The PDK used here is IHP SG13G2 with a modified .lib file: the timing, capacitance and power values were changed, while the .lef, .gds and wire RC files are unchanged. All results below are for the modified .lib, and differ from what the original PDK gives.

[config.mk]
export PLATFORM = ihp-sg13g2
export DESIGN_NAME = mem_port_arbiter
export DESIGN_NICKNAME = d
export VERILOG_FILES = /design/src/rtl/mem_arb_pkg.sv /design/src/rtl/mem_arb_id_fifo.sv /design/src/rtl/mem_port_arbiter.sv
export SDC_FILE = /design/constraint.sdc
export NUM_CORES = 1
export LEC_CHECK = 0
export BUFFER_PORTS_ARGS = -buffer_cell sg13g2_buf_1
export CAP_MARGIN = 25
export CORE_MARGIN = 20
export CORE_UTILIZATION = 33
export CTS_CLUSTER_DIAMETER = 150
export CTS_CLUSTER_SIZE = 4
export DETAILED_ROUTE_END_ITERATION = 16
export GPL_TIMING_DRIVEN = 0
export HOLD_SLACK_MARGIN = 0.12
export LIB_FILES = /design/modified/sg13g2_stdcell_typ_1p20V_25C.lib
export PLACE_DENSITY = 0.83
export SYNTH_ARGS = -nofsm -noshare
export SYNTH_HDL_FRONTEND = slang
export SYNTH_HIERARCHICAL = 1
export SYNTH_SLANG_ARGS = --single-unit
[constraint.sdc]
create_clock -name clk -period 2.2 [get_ports clk]
set_clock_uncertainty 0.05 [all_clocks]
set_input_delay 0.44 -clock clk [delete_from_list [all_inputs] [get_ports clk]]
set_output_delay 0.44 -clock clk [all_outputs]
set_load 0.005 [all_outputs]
[src/rtl/mem_arb_pkg.sv]
// Shared types and constants for the instruction/data memory port arbiter.
package mem_arb_pkg;

  typedef enum logic {
    REQ_INSTR = 1'b0,
    REQ_DATA  = 1'b1
  } req_id_e;

  typedef enum logic {
    ARB  = 1'b0,
    HOLD = 1'b1
  } arb_state_e;

  localparam logic [3:0] INSTR_BE = 4'hF;

endpackage

[src/rtl/mem_arb_id_fifo.sv]
// In-order FIFO of 1-bit requester IDs for outstanding memory transactions.
module mem_arb_id_fifo #(
  parameter int unsigned DEPTH = 2
) (
  input  logic                             clk,
  input  logic                             rst,
  input  logic                             push,
  input  logic                             pop,
  input  logic                             din,
  output logic                             head,
  output logic                             full,
  output logic                             empty,
  output logic [$clog2(DEPTH+1)-1:0]       count
);

  localparam int unsigned PW = (DEPTH > 1) ? $clog2(DEPTH) : 1;
  localparam int unsigned CW = $clog2(DEPTH + 1);

  logic          mem_q [DEPTH];
  logic [PW-1:0] rd_q;
  logic [PW-1:0] wr_q;
  logic [CW-1:0] cnt_q;
  logic          do_push;
  logic          do_pop;

  function automatic logic [PW-1:0] ptr_next(input logic [PW-1:0] ptr);
    return (ptr == PW'(DEPTH - 1)) ? '0 : ptr + PW'(1);
  endfunction

  assign full    = (cnt_q == CW'(DEPTH));
  assign empty   = (cnt_q == '0);
  assign count   = cnt_q;
  assign head    = mem_q[rd_q];
  // A full FIFO still takes a push when the same cycle pops.
  assign do_pop  = pop && !empty;
  assign do_push = push && (!full || do_pop);

  always_ff @(posedge clk) begin
    if (do_push) mem_q[wr_q] <= din;
  end

  always_ff @(posedge clk or posedge rst) begin
    if (rst) begin
      rd_q  <= '0;
      wr_q  <= '0;
      cnt_q <= '0;
    end else begin
      if (do_push) wr_q <= ptr_next(wr_q);
      if (do_pop)  rd_q <= ptr_next(rd_q);
      case ({do_push, do_pop})
        2'b10:   cnt_q <= cnt_q + CW'(1);
        2'b01:   cnt_q <= cnt_q - CW'(1);
        default: cnt_q <= cnt_q;
      endcase
    end
  end

endmodule

[src/rtl/mem_port_arbiter.sv]
// Arbitrates instruction-fetch and data requests onto one memory port and
// routes in-order responses back to the issuing channel.
module mem_port_arbiter
  import mem_arb_pkg::*;
#(
  parameter int unsigned MAX_OUT   = 2,
  parameter int unsigned PRIO_MODE = 0,
  parameter int unsigned AW        = 32,
  parameter int unsigned DW        = 32
) (
  input  logic          clk,
  input  logic          rst,
  input  logic          instr_req_i,
  input  logic [AW-1:0] instr_addr_i,
  output logic          instr_gnt_o,
  output logic          instr_rvalid_o,
  output logic [DW-1:0] instr_rdata_o,
  output logic          instr_err_o,
  input  logic          data_req_i,
  input  logic [AW-1:0] data_addr_i,
  input  logic          data_we_i,
  input  logic [3:0]    data_be_i,
  input  logic [DW-1:0] data_wdata_i,
  output logic          data_gnt_o,
  output logic          data_rvalid_o,
  output logic [DW-1:0] data_rdata_o,
  output logic          data_err_o,
  output logic          mem_req_o,
  output logic [AW-1:0] mem_addr_o,
  output logic          mem_we_o,
  output logic [3:0]    mem_be_o,
  output logic [DW-1:0] mem_wdata_o,
  input  logic          mem_gnt_i,
  input  logic          mem_rvalid_i,
  input  logic [DW-1:0] mem_rdata_i,
  input  logic          mem_err_i,
  output logic          busy_o,
  output logic          protocol_err_o
);

  localparam int unsigned CW = $clog2(MAX_OUT + 1);

  arb_state_e    state_q;
  arb_state_e    state_d;
  req_id_e       sel;
  req_id_e       sel_q;
  req_id_e       last_q;
  logic          grant;
  logic          resp_valid;
  logic          can_issue;
  logic          fifo_head;
  logic          fifo_full;
  logic          fifo_empty;
  logic [CW-1:0] fifo_count;

  // Responses are ignored while reset is held; an empty FIFO means a stray rvalid.
  assign resp_valid = mem_rvalid_i && !fifo_empty && !rst;
  // A pop in the same cycle frees a slot for a new grant.
  assign can_issue  = !fifo_full || resp_valid;
  assign grant      = mem_req_o && mem_gnt_i;
  assign busy_o     = mem_req_o || (fifo_count != '0);

  always_comb begin
    state_d   = state_q;
    sel       = REQ_INSTR;
    mem_req_o = 1'b0;
    case (state_q)
      ARB: begin
        if (instr_req_i && data_req_i) begin
          if (PRIO_MODE == 1) sel = REQ_DATA;
          else                sel = (last_q == REQ_INSTR) ? REQ_DATA : REQ_INSTR;
        end else if (data_req_i) begin
          sel = REQ_DATA;
        end
        if ((instr_req_i || data_req_i) && can_issue && !rst) begin
          mem_req_o = 1'b1;
          if (!mem_gnt_i) state_d = HOLD;
        end
      end
      HOLD: begin
        sel       = sel_q;
        mem_req_o = !rst;
        if (mem_gnt_i) state_d = ARB;
      end
      default: state_d = ARB;
    endcase

    if (sel == REQ_DATA) begin
      mem_addr_o  = data_addr_i;
      mem_we_o    = data_we_i;
      mem_be_o    = data_be_i;
      mem_wdata_o = data_wdata_i;
    end else begin
      mem_addr_o  = instr_addr_i;
      mem_we_o    = 1'b0;
      mem_be_o    = INSTR_BE;
      mem_wdata_o = '0;
    end

    instr_gnt_o    = grant && (sel == REQ_INSTR);
    data_gnt_o     = grant && (sel == REQ_DATA);
    instr_rvalid_o = resp_valid && (fifo_head == REQ_INSTR);
    data_rvalid_o  = resp_valid && (fifo_head == REQ_DATA);
    instr_rdata_o  = instr_rvalid_o ? mem_rdata_i : '0;
    data_rdata_o   = data_rvalid_o  ? mem_rdata_i : '0;
    instr_err_o    = instr_rvalid_o && mem_err_i;
    data_err_o     = data_rvalid_o  && mem_err_i;
  end

  always_ff @(posedge clk or posedge rst) begin
    if (rst) begin
      state_q        <= ARB;
      sel_q          <= REQ_INSTR;
      last_q         <= REQ_INSTR;
      protocol_err_o <= 1'b0;
    end else begin
      state_q <= state_d;
      if (state_q == ARB && state_d == HOLD) sel_q <= sel;
      if (grant) last_q <= sel;
      if (mem_rvalid_i && fifo_empty) protocol_err_o <= 1'b1;
    end
  end

  mem_arb_id_fifo #(
    .DEPTH (MAX_OUT)
  ) u_id_fifo (
    .clk   (clk),
    .rst   (rst),
    .push  (grant),
    .pop   (resp_valid),
    .din   (sel),
    .head  (fifo_head),
    .full  (fifo_full),
    .empty (fifo_empty),
    .count (fifo_count)
  );

endmodule

[ihp-sg13g2_excerpts/config.mk]
# Some lines of ihp-sg13g2/config.mk
# A value set with ?= is a default, which the design's own settings replace.
export DONT_USE_CELLS += \
sg13g2_lgcp_1 \
sg13g2_sighold \
sg13g2_slgcp_1 \
sg13g2_dfrbp_2
export MIN_ROUTING_LAYER    ?= Metal2
export MAX_ROUTING_LAYER    ?= Metal5
[ihp-sg13g2_excerpts/tech.lef]
# Some lines of ihp-sg13g2/lef/sg13g2_tech.lef
LAYER Metal2
  TYPE ROUTING ;
  DIRECTION VERTICAL ;
  PITCH 0.48 ;
  WIDTH 0.20 ;
END Metal2
LAYER Metal3
  TYPE ROUTING ;
  DIRECTION HORIZONTAL ;
  PITCH 0.42 ;
  WIDTH 0.20 ;
END Metal3
LAYER Metal4
  TYPE ROUTING ;
  DIRECTION VERTICAL ;
  PITCH 0.48 ;
  WIDTH 0.20 ;
END Metal4
LAYER Metal5
  TYPE ROUTING ;
  DIRECTION HORIZONTAL ;
  PITCH 0.42 ;
  WIDTH 0.20 ;
END Metal5
# Some lines of ihp-sg13g2/lef/sg13g2_stdcell.lef
SITE CoreSite
  CLASS CORE ;
  SIZE 0.48 BY 3.78 ;
END CoreSite
[ihp-sg13g2_excerpts/setRC.tcl]
# Some lines of ihp-sg13g2/setRC.tcl
# kohm/um and pF/um, for estimates until the routed wires are extracted.
set_layer_rc -layer Metal2 -resistance 2.53519E-03 -capacitance 1.69121E-04
set_layer_rc -layer Metal3 -resistance 1.54329E-03 -capacitance 1.82832E-04
set_layer_rc -layer Metal4 -resistance 6.31424E-04 -capacitance 1.66454E-04
set_layer_rc -layer Metal5 -resistance 6.84051E-04 -capacitance 8.57431E-05
set_wire_rc -signal -resistance 2.07259E-03 -capacitance 1.73072E-04
set_wire_rc -clock -resistance 2.48603E-03 -capacitance 1.44812E-04
[ihp-sg13g2_excerpts/modified/cells.lib]
/* modified .lib (not the original values) */
/* An excerpt, not the whole library; the values are the modified ones that the flow read. It holds,
   for a selection of cell families, the type with the most total area after synthesis of the first
   run. Some cells of the worst setup path after layout of the first run are included. Delay tables
   are given for some arcs of that path, cut to the rows and columns near its slews and loads. Of an
   arc's conditions, only those that set its delay on the path are kept. Further tables are
   examples, with their first few index points only. Other cells, attributes and tables are omitted.
   */
/* /design/modified/sg13g2_stdcell_typ_1p20V_25C.lib (modified) */
library (sg13g2_stdcell_typ_1p20V_25C) {
  delay_model : table_lookup;
  capacitive_load_unit (1,pf);
  leakage_power_unit : "1pW";
  time_unit : "1ns";
  voltage_unit : "1V";
  nom_voltage : 1.2;
  power_lut_template (POWER_7x7ds1) {
    variable_1 : input_transition_time;
    variable_2 : total_output_net_capacitance;
  }
  lu_table_template (TIMING_DELAY_7x7ds1) {
    variable_1 : input_net_transition;
    variable_2 : total_output_net_capacitance;
  }
  power_lut_template (passive_POWER_7x1ds1) {
    variable_1 : input_transition_time;
  }
  cell (sg13g2_a21oi_1) {
    area : 9.072;
    cell_leakage_power : 171.716;
    pin (Y) {
      direction : "output";
      function : "!((A1*A2)+B1)";
      timing () {
        related_pin : "B1";
        timing_sense : negative_unate;
        timing_type : combinational;
        when : "(A1 * !A2)";
        cell_rise (TIMING_DELAY_7x7ds1) {
          index_1 ("0.0186, 0.0966, 0.174");
          index_2 ("0.001, 0.0234, 0.039");
          values ( \
            "0.0721304, 0.289948, 0.43759", \
            "0.116503, 0.347384, 0.49543", \
            "0.143542, 0.402158, 0.551748" \
          );
        }
      }
    }
    pin (A1) {
      direction : "input";
      capacitance : 0.00277281;
    }
    pin (A2) {
      direction : "input";
      capacitance : 0.00280553;
    }
    pin (B1) {
      direction : "input";
      capacitance : 0.00264803;
    }
  }
  cell (sg13g2_and2_1) {
    area : 9.072;
    cell_leakage_power : 338.521;
    pin (X) {
      direction : "output";
      function : "(A*B)";
      timing () {
        related_pin : "A";
        timing_sense : positive_unate;
        timing_type : combinational;
        cell_rise (TIMING_DELAY_7x7ds1) {
          index_1 ("0.0186, 0.0966, 0.174");
          index_2 ("0.001, 0.0234, 0.039");
          values ( \
            "0.0928165, 0.189115, 0.250299", \
            "0.137882, 0.235543, 0.296621", \
            "0.167455, 0.266273, 0.327667" \
          );
        }
      }
      internal_power () {
        related_pin : "B";
        rise_power (POWER_7x7ds1) {
          index_1 ("0.0186, 0.0966");
          index_2 ("0.001, 0.0234");
          values ( \
            "0.00945607, 0.0099431", \
            "0.00915774, 0.00959372" \
          );
        }
      }
    }
    pin (A) {
      direction : "input";
      capacitance : 0.00231373;
    }
    pin (B) {
      direction : "input";
      capacitance : 0.00230787;
    }
  }
  cell (sg13g2_buf_1) {
    area : 7.2576;
    pin (X) {
      direction : "output";
      function : "A";
      timing () {
        related_pin : "A";
        timing_sense : positive_unate;
        timing_type : combinational;
        cell_rise (TIMING_DELAY_7x7ds1) {
          index_1 ("0.0186, 0.0966");
          index_2 ("0.001, 0.0234, 0.039, 0.0648");
          values ( \
            "0.0477129, 0.110702, 0.152535, 0.221586", \
            "0.0796553, 0.143259, 0.18516, 0.254102" \
          );
        }
        cell_fall (TIMING_DELAY_7x7ds1) {
          index_1 ("0.0186, 0.0966");
          index_2 ("0.001, 0.0234, 0.039");
          values ( \
            "0.0505904, 0.103575, 0.137063", \
            "0.082062, 0.136451, 0.170002" \
          );
        }
      }
    }
    pin (A) {
      direction : "input";
      capacitance : 0.00185598;
    }
  }
  cell (sg13g2_buf_8) {
    area : 23.5872;
    cell_leakage_power : 1558.55;
    pin (X) {
      direction : "output";
      function : "A";
    }
    pin (A) {
      direction : "input";
      capacitance : 0.00702394;
    }
  }
  cell (sg13g2_dfrbpq_1) {
    area : 48.9888;
    cell_leakage_power : 1010.82;
    pin (Q) {
      direction : "output";
      function : "IQ";
      timing () {
        related_pin : "CLK";
        timing_sense : non_unate;
        timing_type : rising_edge;
        cell_rise (TIMING_DELAY_7x7ds1) {
          index_1 ("0.0186, 0.0966");
          index_2 ("0.001, 0.0234");
          values ( \
            "0.231342, 0.327903", \
            "0.286947, 0.384359" \
          );
        }
      }
    }
    pin (CLK) {
      direction : "input";
      capacitance : 0.00282507;
      internal_power () {
        rise_power (passive_POWER_7x1ds1) {
          index_1 ("0.0186, 0.0966");
          values ( \
            "0.0141399, 0.0136454" \
          );
        }
      }
    }
    pin (D) {
      direction : "input";
      capacitance : 0.00144801;
    }
    pin (RESET_B) {
      direction : "input";
      capacitance : 0.00518839;
    }
    ff (IQ,IQN) {
      clear : "RESET_B'";
      clocked_on : "CLK";
      next_state : "D";
    }
  }
  cell (sg13g2_inv_1) {
    area : 5.4432;
    cell_leakage_power : 95.7649;
    pin (Y) {
      direction : "output";
      function : "!(A)";
      timing () {
        related_pin : "A";
        timing_sense : negative_unate;
        timing_type : combinational;
        cell_fall (TIMING_DELAY_7x7ds1) {
          index_1 ("0.0186, 0.0966");
          index_2 ("0.001, 0.0234, 0.039");
          values ( \
            "0.029428, 0.106779, 0.15778", \
            "0.0587326, 0.174418, 0.230113" \
          );
        }
      }
    }
    pin (A) {
      direction : "input";
      capacitance : 0.00324022;
    }
  }
  cell (sg13g2_mux2_1) {
    area : 18.144;
    cell_leakage_power : 546.873;
    pin (X) {
      direction : "output";
      function : "(!S*A0)+(S*A1)";
      timing () {
        related_pin : "A0";
        timing_sense : positive_unate;
        timing_type : combinational;
        cell_rise (TIMING_DELAY_7x7ds1) {
          index_1 ("0.0186, 0.0966, 0.174");
          index_2 ("0.001, 0.0234");
          values ( \
            "0.0723191, 0.136964", \
            "0.104828, 0.169777", \
            "0.12695, 0.192716" \
          );
        }
      }
      timing () {
        related_pin : "S";
        timing_sense : negative_unate;
        timing_type : combinational;
        when : "(A0 * !A1)";
        cell_fall (TIMING_DELAY_7x7ds1) {
          index_1 ("0.0966, 0.174, 0.3294");
          index_2 ("0.001, 0.0234");
          values ( \
            "0.159953, 0.221337", \
            "0.179737, 0.241012", \
            "0.208117, 0.26948" \
          );
        }
      }
      internal_power () {
        related_pin : "S";
        rise_power (POWER_7x7ds1) {
          index_1 ("0.0186, 0.0966, 0.174");
          index_2 ("0.001, 0.0234, 0.039");
          values ( \
            "0.00807833, 0.00841706, 0.00844153", \
            "0.00799703, 0.00831859, 0.00837057", \
            "0.00796926, 0.00822781, 0.00828263" \
          );
        }
      }
    }
    pin (A0) {
      direction : "input";
      capacitance : 0.00275274;
    }
    pin (A1) {
      direction : "input";
      capacitance : 0.00285576;
    }
    pin (S) {
      direction : "input";
      capacitance : 0.00499981;
    }
  }
  cell (sg13g2_nand2b_1) {
    area : 9.072;
    cell_leakage_power : 288.104;
    pin (Y) {
      direction : "output";
      function : "!(!A_N*B)";
      timing () {
        related_pin : "A_N";
        timing_sense : positive_unate;
        timing_type : combinational;
        cell_rise (TIMING_DELAY_7x7ds1) {
          index_1 ("0.0186, 0.0966");
          index_2 ("0.001, 0.0234, 0.039");
          values ( \
            "0.0546944, 0.123441, 0.169138", \
            "0.0897132, 0.159059, 0.204953" \
          );
        }
      }
    }
    pin (A_N) {
      direction : "input";
      capacitance : 0.00248882;
    }
    pin (B) {
      direction : "input";
      capacitance : 0.00335816;
    }
  }
  cell (sg13g2_nor2_1) {
    area : 7.2576;
    cell_leakage_power : 157.555;
    pin (Y) {
      direction : "output";
      function : "!(A+B)";
      timing () {
        related_pin : "A";
        timing_sense : negative_unate;
        timing_type : combinational;
        cell_rise (TIMING_DELAY_7x7ds1) {
          index_1 ("0.0186, 0.0966, 0.174");
          index_2 ("0.001, 0.0234");
          values ( \
            "0.0457232, 0.18848", \
            "0.0715156, 0.222404", \
            "0.0855301, 0.252004" \
          );
        }
      }
    }
    pin (A) {
      direction : "input";
      capacitance : 0.00288865;
    }
    pin (B) {
      direction : "input";
      capacitance : 0.00277311;
    }
  }
  cell (sg13g2_o21ai_1) {
    area : 9.072;
    cell_leakage_power : 160.833;
    pin (Y) {
      direction : "output";
      function : "!((A1+A2)*B1)";
      timing () {
        related_pin : "A1";
        timing_sense : negative_unate;
        timing_type : combinational;
        cell_rise (TIMING_DELAY_7x7ds1) {
          index_1 ("0.0186, 0.0966");
          index_2 ("0.001, 0.0234");
          values ( \
            "0.0561469, 0.187847", \
            "0.0800926, 0.215067" \
          );
        }
      }
    }
    pin (A1) {
      direction : "input";
      capacitance : 0.00279839;
    }
    pin (A2) {
      direction : "input";
      capacitance : 0.0027727;
    }
    pin (B1) {
      direction : "input";
      capacitance : 0.00266399;
    }
  }
  cell (sg13g2_or2_1) {
    area : 9.072;
    cell_leakage_power : 273.45;
    pin (X) {
      direction : "output";
      function : "(A+B)";
      timing () {
        related_pin : "A";
        timing_sense : positive_unate;
        timing_type : combinational;
        cell_rise (TIMING_DELAY_7x7ds1) {
          index_1 ("0.0186, 0.0966, 0.174");
          index_2 ("0.001, 0.0234, 0.039");
          values ( \
            "0.0501664, 0.108883, 0.147539", \
            "0.0832421, 0.142425, 0.181127", \
            "0.104572, 0.164529, 0.203195" \
          );
        }
      }
    }
    pin (A) {
      direction : "input";
      capacitance : 0.00274031;
    }
    pin (B) {
      direction : "input";
      capacitance : 0.0025498;
    }
  }
  cell (sg13g2_tiehi) {
    area : 7.2576;
    cell_leakage_power : 134.133;
    pin (L_HI) {
      direction : "output";
      function : "1";
    }
  }
  cell (sg13g2_xnor2_1) {
    area : 14.5152;
    cell_leakage_power : 223.982;
    pin (Y) {
      direction : "output";
      function : "!(A^B)";
      timing () {
        related_pin : "A";
        timing_sense : non_unate;
        timing_type : combinational;
        cell_rise (TIMING_DELAY_7x7ds1) {
          index_1 ("0.0186, 0.0966, 0.174");
          index_2 ("0.001, 0.0234");
          values ( \
            "0.0620116, 0.212513", \
            "0.0934091, 0.249185", \
            "0.112914, 0.280858" \
          );
        }
      }
    }
    pin (A) {
      direction : "input";
      capacitance : 0.00500339;
    }
    pin (B) {
      direction : "input";
      capacitance : 0.0045286;
    }
  }
}
(results with the modified .lib)
======== Word level (Yosys, flattened, before mapping) ========
Memory sizes are Yosys's and may differ from the RTL's.
Index checks and enable logic that the tools add are counted.
storage, ports and cells
  bits in writable memories ............... 2
  memories ................................ 1
  output and inout port bits .............. 142
  register bits ........................... 8
  input port bits ......................... 140
memory list
  name             words  bits a word  read ports  clocked after Yosys merged registers in  write ports  line                   RTL
  u_id_fifo.mem_q  2      1            1           0                                        1            mem_arb_id_fifo.sv:19  logic mem_q [DEPTH];
operators by class
  bitwise logic cells ..................... 3
  reductions and logical operators ........ 26
  equal/unequal tests ..................... 3
  muxes and demuxes ....................... 20
  add/sub/neg operators ................... 4
operator list
  kind                                                  count
  two-way mux 32 bit                                    4
  logical AND 1 bit                                     16
  two-way mux 1 bit                                     11
  one-hot mux 1 bit (2 select lines)                    3
  equality test 2 bit (second input constant)           2
  logical OR 1 bit                                      4
  two-way mux 4 bit                                     1
  one-hot mux 2 bit (2 select lines)                    1
  nonzero test 2 bit                                    2
  logical NOT 1 bit                                     3
  NOT 1 bit                                             3
  adder 1 bit (second input constant)                   2
  adder 2 x 1 -> 2 bit (second input constant)          1
  equality test 2 x 1 -> 1 bit (second input constant)  1
  logical NOT 2 bit                                     1
  subtractor 2 x 1 -> 2 bit (second input constant)     1

======== Logic depth before layout (Yosys ltp) ========
Gate-level depths: netlist of the first run.
  depth after elaboration ................. 13
  depth in mapped cells ................... 8

======== Modules after synthesis ========
Netlist of the first run, hierarchy kept.
modules (own cells, without submodules)
  module            times used  area each (µm²)  seq. area each (µm²)  cells an instance
  mem_port_arbiter  1           2,405.9          196.0                 182
  mem_arb_id_fifo   1           578.8            293.9                 33

======== Least setup slack after synthesis of the first run ========
OpenSTA, ideal clock, no wires.
  kind .................................... register to register
  from .................................... register u_id_fifo.cnt_q[1] (netlist: u_id_fifo/count[1])
  to ...................................... register u_id_fifo.cnt_q[1] (netlist: u_id_fifo/count[1])
  setup time .............................. 187 ps
  stages on the path, launching flop included .. 9
  arrival ................................. 1,385 ps
  path slack .............................. 579 ps
  data required time ...................... 1,963 ps
  path buffers ............................ 0
  cell sequence ........................... dfrbpq_1 -> nor2_1 -> nand2b_1 -> a22oi_1 -> o21ai_1 -> inv_1 -> nor2b_1 -> mux2_1 -> nor2_1
between the ends
  word-level cells in the longest chain between the ends .. 13
  elaborated cells between the ends (all ways) .. 21
  those cells by class .................... 2 x add/sub; 3 x eq/ne; 3 x mux; 13 x reduce/logical
RTL lines
  item                                                                      line                    RTL
  start: declaration                                                        mem_arb_id_fifo.sv:22   logic [CW-1:0] cnt_q;
  start signal: assignment                                                  mem_arb_id_fifo.sv:51   2'b10: cnt_q <= cnt_q + CW'(1);
  start signal: assignment                                                  mem_arb_id_fifo.sv:52   2'b01: cnt_q <= cnt_q - CW'(1);
  start signal: assignment                                                  mem_arb_id_fifo.sv:53   default: cnt_q <= cnt_q;
  logical NOT 2 bit *                                                       mem_arb_id_fifo.sv:31   assign empty = (cnt_q == '0);
  via fifo_empty                                                            mem_port_arbiter.sv:53  logic fifo_empty;
  logical NOT 1 bit *                                                       mem_port_arbiter.sv:57  assign resp_valid = mem_rvalid_i && !fifo_empty && !rst;
  logical AND 1 bit * (2 in a row)                                          mem_port_arbiter.sv:57
  logical OR 1 bit *                                                        mem_port_arbiter.sv:59  assign can_issue = !fifo_full || resp_valid;
  logical AND 1 bit * (2 in a row)                                          mem_port_arbiter.sv:75  if ((instr_req_i || data_req_i) && can_issue && !rst) begin
  two-way mux 1 bit *                                                       mem_port_arbiter.sv:75
  one-hot mux 1 bit (2 select lines) *                                      mem_port_arbiter.sv:67  case (state_q)
  logical AND 1 bit *                                                       mem_port_arbiter.sv:60  assign grant = mem_req_o && mem_gnt_i;
  via grant                                                                 mem_port_arbiter.sv:48  logic grant;
  logical AND 1 bit *                                                       mem_arb_id_fifo.sv:36   assign do_push = push && (!full || do_pop);
  equality test 2 x 1 -> 1 bit or equality test 2 bit (tied branches)       mem_arb_id_fifo.sv:50   case ({do_push, do_pop})
  one-hot mux 2 bit (2 select lines) or nonzero test 2 bit (tied branches)  --
Mark *: on every way through the listed nets, which the timed path passes. The rest lies on a longest branch.
A chain may end at the register's enable or synchronous reset.

======== Worst setup path after layout of the first run ========
  from .................................... input port data_req_i
  to ...................................... output port mem_addr_o[4]
between the ends
  word-level cells in the longest chain between the ends .. 4
  elaborated cells between the ends (all ways) .. 5
  those cells by class .................... 4 x mux; 1 x reduce/logical
RTL lines
  item                                                    line                                            RTL
  start: declaration                                      mem_port_arbiter.sv:19                          input logic data_req_i,
  two-way mux 1 bit or logical AND 1 bit (tied branches)  mem_port_arbiter.sv:72, mem_port_arbiter.sv:69
  two-way mux 1 bit *                                     mem_port_arbiter.sv:69                          if (instr_req_i && data_req_i) begin
  one-hot mux 1 bit (2 select lines) *                    mem_port_arbiter.sv:67
  two-way mux 32 bit *                                    mem_port_arbiter.sv:88                          if (sel == REQ_DATA) begin
  end: declaration                                        mem_port_arbiter.sv:29                          output logic [AW-1:0] mem_addr_o,
Mark *: on every way between the ends. The rest lies on a longest branch, timed or not.

======== The excerpt's cells in the synthesized netlist of the first run ========
instances and area
  cell                           count  area of all instances (µm²)
  and2_1                         102    925.3
  mux2_1                         39     707.6
  dfrbpq_1                       10     489.9
  buf_8                          12     283.0
  nand2b_1                       7      63.5
  nor2_1                         8      58.1
  o21ai_1                        6      54.4
  a21oi_1                        4      36.3
  inv_1                          6      32.7
  xnor2_1                        2      29.0
  or2_1                          1      9.1
  tiehi                          1      7.3
  types not in the excerpt (10)  17     288.4
  all cells                      215    2,984.6

======== Cell delays on the worst setup path of the routed design of the first run ========
With extracted wires. A load is pins plus wire; the timer also models wire resistance, so a delay can differ from the table's value at that load.
start of the path
  kind .................................... input to output
  arrival at the input port ............... 0.4400 ns
arcs
  cell     arc      edge in and out  wire delay to the input (ns)  slew at the input (ns)  fanout  output load (pF)  cell delay (ns)
  buf_1    A -> X   rise -> rise     0.0000                        0.0001                  1       0.0043            0.0493
  inv_1    A -> Y   rise -> fall     0.0000                        0.0252                  2       0.0077            0.0560
  a21oi_1  B1 -> Y  fall -> rise     0.0001                        0.0447                  2       0.0072            0.1489
  mux2_1   A0 -> X  rise -> rise     0.0000                        0.1465                  1       0.0078            0.1390
  buf_8    A -> X   rise -> rise     0.0000                        0.0458                  3       0.0175            0.0725
  buf_2    A -> X   rise -> rise     0.0001                        0.0223                  8       0.0586            0.1385
  buf_8    A -> X   rise -> rise     0.0008                        0.1207                  3       0.0198            0.1044
  buf_1    A -> X   rise -> rise     0.0003                        0.0267                  8       0.0537            0.1949
  mux2_1   S -> X   rise -> fall     0.0006                        0.2141                  1       0.0062            0.2013
  buf_1    A -> X   fall -> fall     0.0001                        0.0398                  1       0.0115            0.0840
at the end point
  arrival ................................. 1.6311 ns
  data required time ...................... 1.7100 ns
  path slack .............................. 0.0789 ns

(results with the modified .lib)
==> results of run 1 <==
-- final cells by class --
| class | count | area share |
|---|---|---|
| repair buffers | 296 | 0.415 |
| multi-input cells | 180 | 0.386 |
| flip-flops and latches | 10 | 0.0944 |
| plain buffers | 16 | 0.0836 |
| inverters | 8 | 0.00979 |
| clock buffers | 3 | 0.00839 |
| tie cells | 2 | 0.00280 |
-- cells in the mapped netlist, drive strengths merged --
cell    instances
a21oi           4
and2          102
a21o            1
or2             1
mux2           39
nor2b           5
nor2            8
a22oi           2
tiehi           1
buf            16
nand2b          8
nor3            1
dfrbpq         10
o21ai           6
inv             8
xnor2           2
nand3           1
-- sequential cells by signal, summed over array words and instances (netlist names) --
name,flops
last_q,1
state_q,1
u_id_fifo/wr_q,1
u_id_fifo/rd_q,1
u_id_fifo/count,2
u_id_fifo/mem_q,2
sel_q,1
protocol_err_o,1
-- cell families after synthesis --
family                 after synthesis
buffers and inverters               24
flip-flops                          10
AND/OR/NAND/NOR                    126
multiplexers                        39
AO/OA/AOI/OAI                       13
XOR/XNOR                             2
other                                1
-- worst max-delay path: cells and delay by family --
kind,cells,cell delay (ns)
multiplexers,2,0.34
buffers and inverters,7,0.69
AO/OA/AOI/OAI,1,0.15
-- worst paths after layout --
kind | from | endpoint | depth (start not counted)
worst max-delay path | data_req_i | mem_addr_o[4] | 10
worst min-delay path | sel_q | sel_q | 1
worst max register to register | u_id_fifo/count[1] | u_id_fifo/count[0] | 8
worst min register to register | sel_q | sel_q | 1
max in group asynchronous | rst | protocol_err_o | 2
min in group asynchronous | rst | u_id_fifo/wr_q | 2
-- layer usage --
layer   global-route usage  vias to the layer above  share of wire
Metal5                   0                        -              0
Metal4             0.00525                        0          0.042
Metal3               0.141                       92           0.40
Metal2               0.289                     1095           0.56
Metal1                   -                     1290              -
-- power groups by stage --
stage | registers (mW) | logic, mW | clock network, mW
finish | 0.482 | 1.05 | 0.101
global route | 0.487 | 1.13 | 0.109
CTS | 0.482 | 1.06 | 0.102
detailed placement | 0.486 | 1.05 | 0
global placement | 0.482 | 0.996 | 0
floorplan | 0.472 | 0.644 | 0
-- what timing repair did --
item / in CTS / in global routing
setup endpoints to repair: 28 / 1
setup buffers: 1 / 0
gates resized for setup: 1 / 1
pin swaps: 1 / 0
==> impl_metrics.ini, run 1 <==
[final_layout]
regArea_um2 = 490
flow.area_growth_from_synthesis_pct = 73.8
most_frequent_standard_cell_in_the_layout_excluding_fill_and_tap_cells = sg13g2_buf_1
multi_input_area_um2 = 2000
final_cells = 515
finish.net_count = 657
post-route-util = 0.605
num-fill-cells = 504
post-route-cell-area_um2 = 5190
n_antenna_cell = 0
post_route_cells_drive_above_1_share = 0.0485
layout_common_cells = 294 x sg13g2_buf_1, 102 x sg13g2_and2_1, 39 x sg13g2_mux2_1, 12 x sg13g2_buf_8, 10 x sg13g2_dfrbpq_1

[clocking]
clock_tree.root_cell = sg13g2_buf_4
clk_pin_slew_worst_paths_ns = 0.04
tritoncts = done
postCtsHoldBufs = 0
cts_bufs_inserted = 3
cts.htree.levels = 1
clock_latency_ns = 0.16
clk_path_buf_depth = 2
cts_num_sinks = 10

[global_routing]
pin_count_of_the_biggest_net_entering_global_routing = 9
wire_length_of_the_first_global_routing_pass_um = 20200
overall_routing_resource_usage = 0.104
grt_pass1_vias = 2298
grt_overflow = 0
antenna_found_initial = 0

[die]
coreArea_um2 = 8580
start_util = 0.348
core.rowCount = 24
tapcell.inserted = 0
fp.dieW_um = 135
design.die.area_um2 = 18300
ioPinCount = 282
dieHeight_um = 135

[drt]
route.metal4.wl_um = 623
dr.pass1.iters = 4
metal2_length_um = 8330
vias = 2477
antenna_violating_nets_post_route = 0
drc = 0
drt-wirelength-per-cell_um = 28.9
first_iter_violations = 177
finalWirelength_um = 14900
vias_per_cell = 4.81
wire_length_on_metal3_um = 5960

[timing]
final_max_slew_viol_count = 0
rsz0062_at_grt = false
fmaxAchievable_mhz = 471
post-route-worst-setup-slack_ns = 0.0789
post_layout_min_period_ns = 2.12
tightest_slew_ns = 0.270
final.setup.tns_ns = 0
fin_worst_hold_slack_ns = 0.368
slew_headroom = 0.892
layout_worst_path_cycle_share = 0.964
setup_violations = 0
fanout_violations = 0
finalHoldViolations = 0

[synth]
synth_simple_gate_area_frac = 0.382
yosys_warnings = 4
register_bit_count_reported_by_yosys = 10
ys_types = 22
syn_avg_cell_area_um2 = 13.9
fraction_of_the_mapped_netlist_area_in_compound_gates = 0.0419
synth_xor_xnor_area_share = 0.00973
ys_top_cells_by_area = sg13g2_and2_1 31%, sg13g2_mux2_1 24%, sg13g2_dfrbpq_1 16%
synthesis.instances = 215
synth_comb_area_leader = simple AND/OR/NAND/NOR gates
synth_top_area_share = 0.310
syn_area_um2 = 2980
synth.area.mux_share = 0.237
netlist.top_cell.by_area = sg13g2_and2_1
yosysSeqAreaShare = 0.164

[place]
dpl-instance-area_um2 = 5130
dp_cells = 511
placement.setup.worst_slack_ns = -0.0467
io_buffer_count = 281
globalplace.congestion = 0.626
dp.final_hpwl_um = 14100

[pwr]
pwr_density_cell_nw_per_um2 = 314
power.ir.vdd_worst_uv = 3460
power.clock.fraction = 0.062
leakage_nw = 564
net-switching-power_mw = 0.475
p_comb_frac = 0.642
p_sw_frac = 0.292
cell_internal_pwr_mw = 1.15
sequentialPowerShare = 0.295
finalPower_mw = 1.63

[setup_path]
critical_path.endpoint_type = primary output
r2r_setup_slack_ns = 0.27
worst-endpoint-required_ns = 1.71
crit_path_slowest_cell = sg13g2_mux2_1
sort_of_element_at_the_start_of_the_critical_path = input pin
worst-endpoint-arrival_ns = 1.63
crit_path_max_fanout = 8
worst_path_most_repeated_cell = sg13g2_buf_1
timing.setup.critical_path_class = in -> out
path_cells = buf_1 > inv_1 > a21oi_1 > mux2_1 > buf_8 > buf_2 > buf_8 > buf_1 > mux2_1 > buf_1
cp_slowest_stage_delay_ns = 0.20

[min_path]
worst_hold_path_type = reg -> reg

[run_status]
outcome = complete, no violations

[flow_run]
max-cap-violations = 0
(Power assumes the default switching activity.)
==> run 2: changes to the inputs <==
--- a/config.mk
+++ b/config.mk
@@ -15,7 +15,7 @@
 export GPL_TIMING_DRIVEN = 0
 export HOLD_SLACK_MARGIN = 0.12
 export LIB_FILES = /design/modified/sg13g2_stdcell_typ_1p20V_25C.lib
-export PLACE_DENSITY = 0.83
+export PLACE_DENSITY = 0.85
 export SYNTH_ARGS = -nofsm -noshare
 export SYNTH_HDL_FRONTEND = slang
 export SYNTH_HIERARCHICAL = 1
(results with the modified .lib)
==> run 2 against run 1 <==
Count of clock-buffer cells in the layout did not move. Maximum frequency rose by 0.57%. Non-clock buffer count did not move. Core utilization barely moved. Worst setup slack improved by 0.012 ns. Highest routed layer unchanged. Via count barely moved. Die area did not move. Clock power barely moved. Cell count did not move.
==> impl_metrics.ini, run 2 (same netlist as run 1, synthesis figures left out) <==
[run_status]
outcome = complete, no violations

[min_path]
worst_hold_path_type = reg -> reg

[pwr]
finalPower_mw = 1.64
power.ir.vdd_worst_uv = 2770
leakage_nw = 551
pwr_density_cell_nw_per_um2 = 316

[final_layout]
num-fill-cells = 525
post-route-util = 0.605
n_antenna_cell = 0
regArea_um2 = 492
multi_input_area_um2 = 2000
post_route_cells_drive_above_1_share = 0.0524
layout_common_cells = 293 x sg13g2_buf_1, 102 x sg13g2_and2_1, 39 x sg13g2_mux2_1, 12 x sg13g2_buf_8, 9 x sg13g2_dfrbpq_1
most_frequent_standard_cell_in_the_layout_excluding_fill_and_tap_cells = sg13g2_buf_1
flow.area_growth_from_synthesis_pct = 73.9
finish.net_count = 657

[timing]
layout_worst_path_cycle_share = 0.959
fmaxAchievable_mhz = 474
fanout_violations = 0
slew_headroom = 0.889
tightest_slew_ns = 0.279
final.setup.tns_ns = 0
setup_violations = 0
rsz0062_at_grt = false
finalHoldViolations = 0
post-route-worst-setup-slack_ns = 0.0910
final_max_slew_viol_count = 0
post_layout_min_period_ns = 2.11

[drt]
vias_per_cell = 4.81
vias = 2475
dr.pass1.iters = 4
drt-wirelength-per-cell_um = 28.8
route.metal4.wl_um = 357
metal2_length_um = 8730
first_iter_violations = 144
wire_length_on_metal3_um = 5760
highest-signal-layer = Metal4
finalWirelength_um = 14800
antenna_violating_nets_post_route = 0
drc = 0

[clocking]
clock_latency_ns = 0.16
cts.htree.levels = 1
cts_num_sinks = 10
clk_path_buf_depth = 2
clock_tree.root_cell = sg13g2_buf_4
clk_pin_slew_worst_paths_ns = 0.04
cts_bufs_inserted = 3
postCtsHoldBufs = 0
tritoncts = done

[global_routing]
grt_overflow = 0
overall_routing_resource_usage = 0.103
pin_count_of_the_biggest_net_entering_global_routing = 9
grt_pass1_vias = 2393
antenna_found_initial = 0
wire_length_of_the_first_global_routing_pass_um = 20100

[die]
dieHeight_um = 135
tapcell.inserted = 0
ioPinCount = 282
fp.dieW_um = 135
core.rowCount = 24
start_util = 0.348
coreArea_um2 = 8580
design.die.area_um2 = 18300

[setup_path]
worst_path_dominant_cell_family = buffers and inverters
timing.setup.critical_path_class = in -> out
worst-path-buf-inv = 7
worst-endpoint-required_ns = 1.71
crit_path_slowest_cell = sg13g2_buf_1
r2r_setup_slack_ns = 0.26
worst_path_most_repeated_cell = sg13g2_buf_1
worst-endpoint-arrival_ns = 1.62
sort_of_element_at_the_start_of_the_critical_path = input pin
crit_path_max_fanout = 8
path_cells = buf_1 > inv_1 > a21oi_1 > mux2_1 > buf_8 > buf_2 > buf_8 > buf_1 > mux2_1 > buf_1
cp_slowest_stage_delay_ns = 0.19
critical_path.endpoint_type = primary output

[place]
io_buffer_count = 281
dp.final_hpwl_um = 13900
globalplace.congestion = 0.591
placement.setup.worst_slack_ns = -0.0378

[flow_run]
max-cap-violations = 0
-- run 2: cell types whose count changed in the layout (fill, tap and decap cells not counted) --
cell,previous run,this run
sg13g2_buf_1,294,293
sg13g2_buf_2,2,3
sg13g2_dfrbpq_1,10,9
sg13g2_dfrbpq_2,0,1
-- run 2: metrics by stage --
step | std cells | cell area, µm² | hold WS (ns)
3_5_place_dp | 511 | 5130 | 0.359
5_1_grt | 515 | 5190 | 0.393
6_report | 515 | 5190 | 0.370
2_1_floorplan | 216 | 2990 | 0.333
4_1_cts | 515 | 5190 | 0.374
3_3_place_gp | 497 | 5030 | 0.348
-- run 2: layer usage --
layer,global-route usage,up-vias
Metal1,-,1290
Metal2,0.293,1109
Metal3,0.140,76
Metal4,0.000525,0
Metal5,0,-
-- run 2: worst register-to-register path, stage by stage, from the launching register on --
cell	delay [ns]
sg13g2_dfrbpq_1	0.37
sg13g2_nor2_1	0.14
sg13g2_nand2b_1	0.12
sg13g2_a22oi_1	0.25
sg13g2_o21ai_1	0.17
sg13g2_inv_1	0.20
sg13g2_nor2b_1	0.20
sg13g2_mux2_1	0.18
sg13g2_nor2_1	0.07
-- run 2: what timing repair did --
item,4_1_cts,5_1_grt
setup buffers,1,0
pin swaps,1,0
hold endpoints to repair,0,0
setup endpoints to repair,19,9
resized for setup,1,3
-- run 2: cell type report --
type	count	area share
Inverter	8	0.00979
Multi-Input combinational cell	180	0.386
Buffer	16	0.0835
Timing Repair Buffer	296	0.415
Clock buffer	3	0.00839
Sequential cell	10	0.0947
Tie cell	2	0.00280
-- run 2: final timing paths --
path | start | endpoint | depth (start not counted)
max | data_req_i | mem_addr_o[13] | 10
min | sel_q | sel_q | 1
max in group asynchronous | rst | state_q | 2
min in group asynchronous | rst | u_id_fifo/count[1] | 2
max reg2reg | u_id_fifo/count[0] | u_id_fifo/count[1] | 8
min reg2reg | sel_q | sel_q | 1
-- run 2: power breakdown --
group	total (mW)	internal, mW	switching [mW]
combinational	1.06	0.654	0.403
clock	0.0989	0.0629	0.0357
sequential	0.483	0.441	0.0420
total	1.64	1.16	0.480
==> run 3: changes to the inputs <==
--- a/config.mk
+++ b/config.mk
@@ -16,6 +16,7 @@
 export HOLD_SLACK_MARGIN = 0.12
 export LIB_FILES = /design/modified/sg13g2_stdcell_typ_1p20V_25C.lib
 export PLACE_DENSITY = 0.85
+export SETUP_SLACK_MARGIN = 0.5
 export SYNTH_ARGS = -nofsm -noshare
 export SYNTH_HDL_FRONTEND = slang
 export SYNTH_HIERARCHICAL = 1
(results with the modified .lib)
==> run 3 against run 2 <==
Wire length up 16%. Worst setup slack better by 0.28 ns. Critical path depth unchanged. Sequential power about the same. Cell area up 31%. Worst hold slack better by 0.0010 ns. Core utilization up 19 points. Clock power about the same. Largest power group unchanged. Register-to-register slack better by 0.17 ns. Cell count up 6.6%. Sequential share of layout area down 2.2 points. Highest routed layer unchanged.
==> impl_metrics.ini, run 3 (same netlist as run 1, synthesis figures left out) <==
[run_status]
outcome = complete, no violations

[setup_path]
critical_path.endpoint_type = primary output
worst-path-buf-inv = 7
worst-endpoint-arrival_ns = 1.34
timing.setup.critical_path_class = in -> out
crit_path_slowest_cell = sg13g2_mux2_1
sort_of_element_at_the_start_of_the_critical_path = input pin
path_cells = buf_16 > inv_8 > a21oi_2 > mux2_1 > buf_8 > buf_16 > buf_16 > buf_16 > mux2_1 > buf_2
r2r_setup_slack_ns = 0.43
crit_path_max_fanout = 8
worst_path_dominant_cell_family = buffers and inverters
cp_slowest_stage_delay_ns = 0.16
reg2reg_from = u_id_fifo/count[0]
regToRegEndpoint = u_id_fifo/mem_q[1]
worst-endpoint-required_ns = 1.71
worst_path_most_repeated_cell = sg13g2_buf_16
r2r.worst_path.cells = 12
cp_depth = 10

[final_layout]
most_frequent_standard_cell_in_the_layout_excluding_fill_and_tap_cells = sg13g2_buf_1
n_antenna_cell = 0
post-route-cell-area_um2 = 6790
multi_input_area_um2 = 2040
regArea_um2 = 495
finish.net_count = 691
layout_common_cells = 186 x sg13g2_buf_1, 115 x sg13g2_buf_2, 102 x sg13g2_and2_1, 39 x sg13g2_mux2_1, 31 x sg13g2_buf_16
flow.area_growth_from_synthesis_pct = 128
post_route_cells_drive_above_1_share = 0.332
num-fill-cells = 377
final_cells = 549

[place]
placement.setup.worst_slack_ns = -0.0378
globalplace.congestion = 0.591
dp_cells = 511
io_buffer_count = 281
dp.final_hpwl_um = 13900
dpl-instance-area_um2 = 5130

[drt]
dr.pass1.iters = 4
finalWirelength_um = 17200
drt-wirelength-per-cell_um = 31.3
metal2_length_um = 10200
wire_length_on_metal3_um = 6300
route.metal4.wl_um = 682
first_iter_violations = 181
drc = 0
vias = 2739
antenna_violating_nets_post_route = 0
vias_per_cell = 4.99

[die]
fp.dieW_um = 135
design.die.area_um2 = 18300
tapcell.inserted = 0
start_util = 0.348
coreArea_um2 = 8580
core.rowCount = 24
dieHeight_um = 135
ioPinCount = 282

[clocking]
cts_num_sinks = 10
cts.htree.levels = 1
clock_tree.root_cell = sg13g2_buf_4
postCtsHoldBufs = 0
clock_latency_ns = 0.16
clk_pin_slew_worst_paths_ns = 0.04
tritoncts = done
clk_path_buf_depth = 2
cts_bufs_inserted = 3

[timing]
setup_violations = 0
final_max_slew_viol_count = 0
post-route-worst-setup-slack_ns = 0.372
fanout_violations = 0
final.setup.tns_ns = 0
rsz0062_at_grt = true
slew_headroom = 0.913
layout_worst_path_cycle_share = 0.831
finalHoldViolations = 0
post_layout_min_period_ns = 1.83
fmaxAchievable_mhz = 547
tightest_slew_ns = 0.217
fin_worst_hold_slack_ns = 0.371

[min_path]
hold_path_startpoint = u_id_fifo/mem_q[1]
min_delay_worst_endpoint = u_id_fifo/mem_q[1]
worst_hold_path_type = reg -> reg
whs_path_depth = 1

[pwr]
leakage_nw = 452
power.ir.vdd_worst_uv = 3950
pwr_density_cell_nw_per_um2 = 358

[flow_run]
max-cap-violations = 0

[global_routing]
grt_overflow = 0
wire_length_of_the_first_global_routing_pass_um = 21600
overall_routing_resource_usage = 0.112
grt_pass1_vias = 2489
antenna_found_initial = 0
pin_count_of_the_biggest_net_entering_global_routing = 9
[run 3: power by group]
group	total [mW]	internal [mW]	switching, mW
Combinational	1.85	1.31	0.536
Clock	0.101	0.0630	0.0382
Sequential	0.481	0.445	0.0356
[run 3: metrics by stage]
stage / utilization / power [mW]
after floorplan: - / 1.12
after global placement: 0.587 / 1.48
after detailed placement: 0.598 / 1.54
after CTS: 0.713 / 2.07
after global routing: 0.792 / 2.53
final: 0.792 / 2.43
[run 3: layout make-up]
class,instances,area share
Tie cell,2,0.00214
Clock buffer,3,0.00641
Sequential cell,10,0.0729
Inverter,8,0.0115
Multi-Input combinational cell,180,0.300
Buffer,16,0.0876
Timing Repair Buffer,330,0.519
[run 3: worst max-delay path by stage]
| stage | from | to |
|---|---|---|
| 2_1_floorplan | u_id_fifo/count[1] | u_id_fifo/count[1] |
| 3_3_place_gp | mem_rvalid_i | data_rdata_o[15] |
| 3_5_place_dp | data_req_i | mem_addr_o[24] |
| 4_1_cts | u_id_fifo/count[0] | data_rdata_o[15] |
| 5_1_grt | data_req_i | mem_addr_o[24] |
| 6_report | data_req_i | mem_addr_o[24] |
[run 3: metal layers]
layer / global-route usage / share of wire / vias to the layer above
Metal2: 0.322 / 0.59 / 1275
Metal4: 0.00420 / 0.040 / 0
Metal1: - / - / 1359
Metal3: 0.145 / 0.37 / 105
Metal5: 0 / 0 / -
[run 3: repair_timing]
action,in CTS,in global routing
setup buffers,22,13
setup endpoints to repair,141,139
resized for setup,134,98
pin swaps,31,28
